<file path="config.mk">
export PLATFORM = asap7
export DESIGN_NAME = cdb_result_buffer
export DESIGN_NICKNAME = d
export VERILOG_FILES = /design/src/rtl/cdb_result_buffer.sv
export SDC_FILE = /design/constraint.sdc
export NUM_CORES = 1
export LEC_CHECK = 0
export ABC_AREA = 1
export BUFFER_PORTS_ARGS = -buffer_cell BUFx2_ASAP7_75t_R
export CAP_MARGIN = 5
export CELL_PAD_IN_SITES_DETAIL_PLACEMENT = 0
export CELL_PAD_IN_SITES_GLOBAL_PLACEMENT = 1
export CORE_UTILIZATION = 46
export CORNER = BC
export DETAILED_ROUTE_END_ITERATION = 10
export PLACE_DENSITY = 0.86
export SYNTH_ARGS = -nofsm -noshare
export SYNTH_HDL_FRONTEND = slang
export SYNTH_SLANG_ARGS = --single-unit
export TNS_END_PERCENT = 1
</file>
<file path="constraint.sdc">
# times in ps, capacitances in fF
create_clock -name clk -period 270 [get_ports clk]
set_input_delay 54 -clock clk [delete_from_list [all_inputs] [get_ports clk]]
set_output_delay 54 -clock clk [all_outputs]
set_load 1 [all_outputs]
</file>
<file path="src/rtl/cdb_result_buffer.sv">
// CDB result buffer: per-FU FIFO presenting its head to the CDB arbiter.
// Optional same-cycle bypass when empty: CDB_RESULT_BUFFER_BYPASS_EN.
module cdb_result_buffer #(
  parameter int DEPTH  = 4,
  parameter int TAG_W  = 6,
  parameter int DATA_W = 32,
  localparam int PTR_W = $clog2(DEPTH),
  localparam int OCC_W = $clog2(DEPTH + 1),
  localparam int ENT_W = TAG_W + DATA_W
) (
  input  logic             clk,
  input  logic             rst_n,
  input  logic             fu_result_valid,
  input  logic [ENT_W-1:0] fu_result,
  output logic             fu_result_ready,
  input  logic             flush,
  output logic             cdb_req_valid,
  output logic [ENT_W-1:0] cdb_req_data,
  input  logic             cdb_grant,
  output logic [OCC_W-1:0] occupancy,
  output logic             full,
  output logic             empty
);

  logic [ENT_W-1:0] mem [DEPTH];
  logic [PTR_W-1:0] wr_ptr;
  logic [PTR_W-1:0] rd_ptr;
  logic [OCC_W-1:0] occ;
  logic             bypass;
  logic             push;
  logic             pop;

  assign full            = (occ == OCC_W'(DEPTH));
  assign empty           = (occ == '0);
  assign occupancy       = occ;
  assign fu_result_ready = !full;

`ifdef CDB_RESULT_BUFFER_BYPASS_EN
  assign bypass = empty && fu_result_valid && !flush;
`else
  assign bypass = 1'b0;
`endif

  // a bypassed result granted this cycle never enters storage
  assign push = fu_result_valid && !full && !flush
              && !(bypass && cdb_grant);
  assign pop  = cdb_grant && !empty && !flush;

  // head presentation; payload is zero whenever nothing is offered
  always_comb begin
    cdb_req_valid = !empty;
    cdb_req_data  = empty ? '0 : mem[rd_ptr];
    if (bypass) begin
      cdb_req_valid = 1'b1;
      cdb_req_data  = fu_result;
    end
  end

  // storage write; contents need no reset
  always_ff @(posedge clk) begin
    if (push) begin
      mem[wr_ptr] <= fu_result;
    end
  end

  // pointers and occupancy; flush outranks push and pop
  always_ff @(posedge clk or negedge rst_n) begin
    if (!rst_n) begin
      wr_ptr <= '0;
      rd_ptr <= '0;
      occ    <= '0;
    end else if (flush) begin
      wr_ptr <= '0;
      rd_ptr <= '0;
      occ    <= '0;
    end else begin
      if (push) begin
        wr_ptr <= wr_ptr + PTR_W'(1);
      end
      if (pop) begin
        rd_ptr <= rd_ptr + PTR_W'(1);
      end
      unique case ({push, pop})
        2'b10:   occ <= occ + OCC_W'(1);
        2'b01:   occ <= occ - OCC_W'(1);
        default: occ <= occ;
      endcase
    end
  end

  // protocol and bound checks for simulation
  always @(posedge clk) begin
    if (rst_n) begin
      assert (!(cdb_grant && !cdb_req_valid))
        else $error("cdb_grant without cdb_req_valid");
      assert (occ <= OCC_W'(DEPTH))
        else $error("occupancy above DEPTH");
      assert (!(pop && empty))
        else $error("pop from empty buffer");
    end
  end

endmodule
</file>
==> reports/metrics.cfg, run 1 <==
[synth]
synth_compound_area_share_pct = 33.35
synthAdderAreaFrac_pct = 0
synth_flop_cell = DFFHQNx1
syn_avg_cell_area_um2 = 0.1345
netlist_area_um2 = 104.1
yosys-top-cells-area = DFFHQNx1, AO21x1, OA21x2, NAND2x1, AOI21x1
ys_types = 26
synth_comb_area_leader = compound AO/OA/AOI/OAI gates
syn-instance-count = 774
synth-simple-area-share_pct = 15.34
synthArstFlopShare_pct = 4.403
synthTopCellsByCount = AO21x1, DFFHQNx1, NAND2x1
yosysSeqAreaShare_pct = 45.13
yosysWarnings = 1
yosysMostFrequentCell = AO21x1
yosysTopAreaCell = DFFHQNx1
synth_top_cell_area_share_pct = 42.58
synth_xor_area_share_pct = 0
yosys_register_bits = 159

[power]
cellPowerDensity_nw_per_um2 = 31110
pwr-share-clk_pct = 21.7
pwr-share-comb_pct = 36.1
power.leakage_nw = 74.32
switching_power_mw = 1.091
p_seq_share_pct = 42.2
p_int_mw = 2.629
ir_drop_mv = 6.963
switching_share_pct = 29.32

[grt]
grt_max_degree = 55
grt_pass1_wl_um = 3076
grt_use_m3_pct = 15.34
grt_usage_pct = 8.217
m4_usage_pct = 2.863
gr-max-usage-layer = M2
first_global_vias = 6524
overflow = 0
gr-usage-m2_pct = 20.07

[drt]
vias = 7033
wire_per_inst_um = 2.024
post-route-drc-count = 0
drt-total-wl_um = 2006
vias_per_cell = 7.097
wl_m2_um = 866
route.m3.wl_um = 923
wl_m4_um = 162
drt_first_pass_iters = 4
drt_iter0_markers = 77
ant_nets = 0

[floorplanning]
core_um2 = 222.9
start_util_pct = 46.69
die_h_um = 17.04
ios = 88
row_count = 55
die_w_um = 17.04
dieArea_um2 = 290.4

[layout]
syn_to_final_growth_pct = 14.88
fin_area_um2 = 119.6
layout-drive-gt1-share_pct = 33.60
layout.nets = 913
diodes = 0
fillers = 1209

[setup_path]
crit_arrival_ps = 224
crit_fanout = 13
end_kind = output port
reg2reg_setup_slack_ps = 50
rr_startpoint = occupancy[1]$_DFFE_PN0P_
critical_path_required_ps = 216
slowest_delay_ps = 53
path_delay_family = buffers and inverters
crit_path_start_kind = register
r2r_end = mem[0][21]$_DFFE_PP_
cp_cell_sequence = BUFx3 -> BUFx10 -> AO21x1 -> AO21x1 -> AOI21x1 -> BUFx2
cp_common_cell = AO21x1
crit_type = reg -> out
cp_slowest_cell = DFFASRHQNx1
reg2reg_depth = 8
critical_path_buf_inv_count = 3

[placement]
post-dp-hpwl_um = 1253
post-place-ws_ps = 33.70
port_buffers = 87
place.gp.congestion = 0.5184
place_area_um2 = 111.7

[clock_tree]
clock_latency_ps = 61
cts_tree = built
cts_num_sinks = 159
path_clk_slew_ps = 13
cts_buffers = 17
clockRootBuffer = BUFx4
clockBufferDepth = 2
h-tree-depth = 4

[min_path]
holdCritStartpoint = fu_result[33]
min_path_cells = 2
min_path_type = in -> reg
holdPathEnd = mem[1][33]$_DFFE_PP_

[timing]
rsz0062_at_grt = true
period_share_pct = 103.1
period_needed_ps = 278.4
finalHoldViolCount = 0
setup_slack_ps = -8.414
worst_slew_pin_slew_ps = 68.38
max_freq_ghz = 3.592
setup_viol = 38
finalClockSkew_ps = 3.732
slew_viol_final = 0
maxSlewHeadroom_pct = 78.63

[flow_run]
maxCapViolCount = 0

[run_status]
violations = setup timing
status = complete, but fails checks

[area by class of cell]
class / instances / area [um2] / share of cell area, %
Multi-Input combinational cell: 538 / 50.80 / 42.48
Clock buffer: 26 / 4.680 / 3.914
Timing Repair Buffer: 135 / 12.64 / 10.57
Tap cell: 110 / 3.208 / 2.683
Tie cell: 7 / 0.3062 / 0.2561
Clock inverter: 4 / 0.2916 / 0.2439
Sequential cell: 159 / 46.98 / 39.29
Inverter: 12 / 0.6707 / 0.5609
[worst max path at each step]
stage | startpoint | endpoint | cells after the start | slack (ps)
final | rd_ptr[0]$_DFFE_PN0P_ | cdb_req_data[2] | 6 | -8
after global routing | rd_ptr[0]$_DFFE_PN0P_ | cdb_req_data[22] | 6 | -16
after CTS | rd_ptr[0]$_DFFE_PN0P_ | cdb_req_data[10] | 6 | -5
after detailed placement | flush | mem[3][17]$_DFFE_PP_ | 9 | 34
after global placement | flush | mem[3][18]$_DFFE_PP_ | 9 | 36
after floorplan | occupancy[0]$_DFFE_PN0P_ | cdb_req_data[18] | 6 | 58
[metrics by stage]
| step | power, mW | setup TNS, ps | hold slack [ps] | util, % | instances |
|---|---|---|---|---|---|
| after floorplan | 2.617 | 0 | 37.10 | - | 780 |
| after global placement | 2.855 | 0 | 44.12 | 50.11 | 943 |
| after detailed placement | 2.861 | 0 | 43.98 | 50.11 | 943 |
| after CTS | 3.671 | -95.77 | 7.259 | 52.64 | 977 |
| after global routing | 3.838 | -532.3 | 3.160 | 53.64 | 991 |
| final | 3.720 | -200.9 | 5.267 | 53.64 | 991 |
[cell families after synthesis]
logic type             Yosys count
other                            1
buffers and inverters           76
flip-flops                     159
AND/OR/NAND/NOR                178
AO/OA/AOI/OAI                  360
[power groups by stage]
stage	combinational (mW)	clock [mW]	sequential, mW
6_report	1.34	0.806	1.57
3_3_place_gp	1.26	0	1.60
2_1_floorplan	1.03	0	1.58
3_5_place_dp	1.26	0	1.60
5_1_grt	1.41	0.840	1.59
4_1_cts	1.29	0.812	1.57
[layout by cell type (no fill, tap or decap)]
cell and n:
AO21x1 193, AND2x4 1, NAND3x1 1, OAI22x1 2, BUFx12 1, INVx1 7
NAND2x1 123, BUFx3 34, AOI21x1 41, TIEHIx1 7, OR2x6 1, INVx4 1
BUFx16f 1, AND2x2 1, NOR2x2 1, OAI21x1 7, BUFx2 79, INVx2 1
NAND2x2 4, BUFx4 3, BUFx4f 6, NOR2x1 45, BUFx6f 16, BUFx24 1
OR2x2 1, DFFASRHQNx1 7, INVx3 7, BUFx12f 3, OA21x2 117, DFFHQNx1 152
BUFx10 17
[layer usage]
metal	up-vias	share of wire (%)
M7	-	0
M6	0	0
M5	0	2.6
M4	60	8.1
M3	315	46
M2	3856	43
M1	2802	-
[sequential cells by signal (all words and copies together) (netlist names)]
register / cells
mem: 152
occupancy: 3
rd_ptr: 2
wr_ptr: 2
[timing repair]
| item | CTS | global route |
|---|---|---|
| gates resized for setup | 11 | 26 |
| endpoints found under the hold margin | 7 | 0 |
| setup endpoints to repair | 39 | 38 |
| pin swaps | 19 | 13 |
| setup buffers | 2 | 7 |
| cloned | 0 | 7 |
| hold buffers | 2 | 0 |
No activity file was read; power rests on OpenSTA's default activity.
==> inputs of run 2 (changes only) <==
CORE_MARGIN = 1.5   (was not set)
GPL_TIMING_DRIVEN = 0   (was not set)
SETUP_SLACK_MARGIN = 15.0   (was not set)
==> run 2 against run 1 <==
Against the previous run:
- the run still ends with setup timing unresolved
- highest routed layer unchanged
- sequential power barely moved
- die area rose by 12%
- fmax rose by 2.9%
==> reports/metrics.cfg, run 2 (synthesis results as in run 1) <==
[run_status]
status = complete, but fails checks
violations = setup timing

[drt]
drt_iter0_markers = 101
post-route-drc-count = 0
vias_per_cell = 7.156
ant_nets = 0
wire_per_inst_um = 2.227
wl_m4_um = 180
route.m3.wl_um = 1067
vias = 7271
wl_m2_um = 962
drt_first_pass_iters = 2
drt-total-wl_um = 2263

[setup_path]
crit_arrival_ps = 217
end_kind = output port
slowest_delay_ps = 43
cp_cell_sequence = BUFx6f -> AND2x4 -> NAND2x2 -> INVx3 -> BUFx6f -> BUFx12f -> AOI21x1 -> BUFx3
crit_fanout = 5
cp_slowest_cell = DFFASRHQNx1
critical_path_required_ps = 216
crit_path_start_kind = register
cp_common_cell = BUFx6f
crit_type = reg -> out

[grt]
overflow = 0
grt_max_degree = 17
first_global_vias = 6772
grt_usage_pct = 8.551
grt_pass1_wl_um = 3552

[clock_tree]
path_clk_slew_ps = 12
cts_num_sinks = 159
clockRootBuffer = BUFx4
cts_tree = built
cts_buffers = 17
clockBufferDepth = 2
h-tree-depth = 4
clock_latency_ps = 62

[floorplanning]
die_h_um = 18.04
ios = 88
start_util_pct = 46.69
dieArea_um2 = 325.5
die_w_um = 18.04
row_count = 55
core_um2 = 222.9

[placement]
port_buffers = 86
dp_cells = 976
place.gp.congestion = 0.5492
post-dp-hpwl_um = 1536

[timing]
slew_viol_final = 0
max_freq_ghz = 3.697
maxSlewHeadroom_pct = 84.43
tns_ps = -0.5018
setup_viol = 1
period_share_pct = 100.2
finalHoldViolCount = 0
worst_slew_pin_slew_ps = 49.84
rsz0062_at_grt = true
finalClockSkew_ps = 3.822
setup_slack_ps = -0.5018
period_needed_ps = 270.5

[power]
power_mw = 3.809
power.leakage_nw = 78.67
cellPowerDensity_nw_per_um2 = 31040
ir_drop_mv = 7.627

[layout]
layout-drive-gt1-share_pct = 35.32
regMostFlops = mem
largest_register_ffs = 152
syn_to_final_growth_pct = 17.89
final_common_cell = AO21x1
final_util_pct = 55.04
layout.nets = 938
final_cell_mix = AO21x1, DFFHQNx1, NAND2x1
diodes = 0
regArea_um2 = 46.98
final_cells = 1016
fillers = 1227
multi_input_area_um2 = 50.74

[min_path]
min_path_type = in -> reg

[flow_run]
maxCapViolCount = 0

-- run 2: cell types whose count changed in the layout (fill, tap and decap cells not counted), moves of 2 or more --
cell	before	now
BUFx4	3	1
BUFx12	1	3
BUFx2	79	74
INVx3	7	5
BUFx4f	6	9
BUFx3	34	58
BUFx12f	3	10
-- run 2: critical path: cells and delay by family, from the launching register on --
| family | cells | cell delay [ps] |
|---|---|---|
| flip-flops | 1 | 43 |
| AND/OR/NAND/NOR | 2 | 24 |
| AO/OA/AOI/OAI | 1 | 11 |
| buffers and inverters | 5 | 71 |
-- run 2: timing repair --
action	4_1_cts	5_1_grt
hold buffers	2	0
pin swaps	14	3
setup buffers	6	0
gates cloned	2	0
gates resized for setup	97	7
endpoints found under the setup margin	39	39
endpoints found under the hold margin	7	0
-- run 2: final timing paths --
check                      slack [ps]                  endpoint  cells after the start                startpoint
max                              -0.5           cdb_req_data[0]                      8  occupancy[1]$_DFFE_PN0P_
min                                 9       mem[1][3]$_DFFE_PP_                      2              fu_result[3]
max reg2reg                        49      mem[0][31]$_DFFE_PP_                     10  occupancy[1]$_DFFE_PN0P_
min reg2reg                        45      mem[3][22]$_DFFE_PP_                      2      mem[3][22]$_DFFE_PP_
max in group asynchronous         243     wr_ptr[1]$_DFFE_PN0P_                      3                     rst_n
min in group asynchronous          10  occupancy[1]$_DFFE_PN0P_                      3                     rst_n
-- run 2: stage by stage --
| step | hold WS [ps] | cell area (um2) | worst slack [ps] |
|---|---|---|---|
| after floorplan | 37.10 | 104.3 | 57.53 |
| after global placement | 44.12 | 113.8 | 24.70 |
| after detailed placement | 44.06 | 113.8 | 25.33 |
| after CTS | 7.513 | 122.6 | -0.1891 |
| after global routing | 5.909 | 122.7 | -8.958 |
| final | 8.616 | 122.7 | -0.5018 |
-- run 2: area by class of cell --
type	instances	area share (%)
clock buffer	27	3.909
tie	7	0.2495
timing repair buffer	96	6.559
inverter	12	0.5822
tap	110	2.614
buffer	64	6.274
multi-input combinational	538	41.35
clock inverter	3	0.1782
sequential	159	38.28
-- run 2: report_power, final --
group	switching (mW)	internal [mW]	leakage, nW
logic	0.593	0.835	51.8
registers	0.193	1.38	22.3
clock network	0.330	0.482	4.56
total	1.12	2.69	78.7
-- run 2: metal layers --
metal / vias to the layer above / share of wire (%) / global-route usage [%]
M6: 0 / 0 / 0
M3: 374 / 47 / 16.75
M7: - / 0 / 0
M4: 60 / 8.0 / 2.629
M5: 0 / 2.3 / 1.819
M1: 2852 / - / -
M2: 3985 / 43 / 20.50
==> inputs of run 3 (changes only) <==
MAX_ROUTING_LAYER = M5   (was not set)
RECOVER_POWER = 100   (was not set)
==> run 3 against run 2 <==
Against the previous run:
- the run still ends with setup timing unresolved
- largest power group unchanged
- final area decreased by 0.62%
- register-to-register slack got worse by 22 ps
- clock skew decreased by 0.32 ps
- clock-buffer cell count unchanged
- sequential cell count unchanged
- sequential power about the same
- via count decreased by 0.25%
- utilization decreased by 0.34 points
- power about the same
- combinational power about the same
==> reports/metrics.cfg, run 3 (synthesis results as in run 1) <==
[run_status]
status = complete, but fails checks
violations = setup timing

[clock_tree]
clock_latency_ps = 62
cts_tree = built
cts_num_sinks = 159
path_clk_slew_ps = 12
clockRootBuffer = BUFx4
h-tree-depth = 4
cts_buffers = 17
clockBufferDepth = 2

[setup_path]
crit_fanout = 5
path_delay_family = buffers and inverters
crit_path_start_kind = register
cp_common_cell = BUFx6f
crit_type = reg -> out
cp_cell_sequence = BUFx6f -> AND2x4 -> NAND2x2 -> INVx3 -> BUFx6f -> BUFx12f -> AOI21x1 -> BUFx3
end_kind = output port
critical_path_buf_inv_count = 5
crit_arrival_ps = 216
cp_slowest_cell = DFFASRHQNx1
slowest_delay_ps = 43
critical_path_required_ps = 216

[drt]
vias_per_cell = 7.139
drt_first_pass_iters = 4
drt-total-wl_um = 2263
post-route-drc-count = 0
vias = 7253
ant_nets = 0
drt_iter0_markers = 95
wire_per_inst_um = 2.227

[grt]
overflow = 0
gr-usage-m2_pct = 20.73
grt_pass1_wl_um = 3542
first_global_vias = 6768
gr-max-usage-layer = M2
grt_max_degree = 17
grt_use_m3_pct = 16.57
grt_usage_pct = 11.12
m4_usage_pct = 2.377

[layout]
final_util_pct = 54.70
syn_to_final_growth_pct = 17.16
final_common_cell = AO21x1
regMostFlops = mem
final_cell_mix = AO21x1, DFFHQNx1, NAND2x1
fillers = 1237
diodes = 0
layout-drive-gt1-share_pct = 35.21
fin_area_um2 = 121.9
layout.nets = 938
largest_register_ffs = 152

[timing]
setup_slack_ps = -0.01912
setup_viol = 1
worst_slew_pin_slew_ps = 50.06
period_share_pct = 100.0
finalClockSkew_ps = 3.505
max_freq_ghz = 3.703
period_needed_ps = 270.0
finalHoldViolCount = 0
rsz0062_at_grt = true
slew_viol_final = 0
maxSlewHeadroom_pct = 84.36

[placement]
post-dp-hpwl_um = 1536
place.gp.congestion = 0.5932
port_buffers = 86
place_area_um2 = 113.8

[min_path]
min_path_type = in -> reg

[floorplanning]
die_h_um = 18.04
die_w_um = 18.04
dieArea_um2 = 325.5
core_um2 = 222.9
row_count = 55
ios = 88
start_util_pct = 46.69

[power]
power.leakage_nw = 76.83
cellPowerDensity_nw_per_um2 = 31200
ir_drop_mv = 7.649
power_mw = 3.805

[flow_run]
maxCapViolCount = 0

==> run 3: cell types whose count changed in the layout (fill, tap and decap cells not counted) <==
cell / delta
BUFx2: +12
OR2x6: -1
NOR2x1: +1
OR2x2: +1
BUFx3: -8
NOR2x2: -1
BUFx12f: -2
BUFx4f: -1
BUFx6f: -1
==> run 3: power breakdown <==
group          leakage (nW)  switching, mW  internal (mW)
Sequential             22.3          0.193           1.38
Clock                  4.56          0.329          0.482
Combinational          49.9          0.591          0.833
Total                  76.8           1.11           2.69
==> run 3: repair_timing <==
item / CTS / global route
hold buffers: 2 / 0
endpoints found under the hold margin: 7 / 0
setup buffers: 6 / 0
pin swaps: 10 / 3
cloned: 2 / 0
endpoints found under the setup margin: 39 / 39
gates resized for setup: 94 / 11
==> run 3: through the flow <==
step	setup slack, ps	TNS (ps)	hold slack [ps]	cells
after floorplan	57.53	0	37.10	780
after global placement	24.61	0	44.13	976
after detailed placement	25.25	0	44.07	976
after CTS	-0.1742	-0.1742	7.463	1016
after global routing	-8.357	-152.3	5.910	1016
final	-0.01912	-0.01912	8.492	1016
==> run 3: cell type report <==
type                    instances  area [um2]  share of cell area [%]
flip-flops and latches        159       46.98                   38.52
inverters                      12      0.7144                  0.5858
plain buffers                  64       7.071                   5.799
clock buffers                  27       4.797                   3.934
clock inverters                 3      0.2187                  0.1793
repair buffers                 96       8.063                   6.612
well taps                     110       3.208                   2.630
tie cells                       7      0.3062                  0.2511
multi-input cells             538       50.59                   41.49
==> run 3: path summary, 6_finish.rpt <==
check / from / end / slack [ps] / depth (start not counted)
min in group asynchronous: rst_n / occupancy[1]$_DFFE_PN0P_ / 10 / 3
min: fu_result[33] / mem[1][33]$_DFFE_PP_ / 8 / 2
max in group asynchronous: rst_n / wr_ptr[1]$_DFFE_PN0P_ / 243 / 3
max: occupancy[1]$_DFFE_PN0P_ / cdb_req_data[0] / -0.02 / 8
min reg2reg: mem[2][20]$_DFFE_PP_ / mem[2][20]$_DFFE_PP_ / 45 / 2
max reg2reg: occupancy[1]$_DFFE_PN0P_ / mem[3][25]$_DFFE_PP_ / 27 / 10
==> run 3: layer usage <==
metal / vias to the layer above / routed length [um]
M1: 2852 / -
M3: 378 / 1056
M2: 3965 / 969
M7: - / 0
M5: 0 / 59
M6: 0 / 0
M4: 58 / 177
==> run 3: worst register-to-register path: cells and delay by family, from the launching register on <==
family                 cells  stage delay [ps]
DFF                        1               43
AOI/OAI and AO/OA          2               33
buffers and inverters      4               95
and+or+nand+nor            4               64
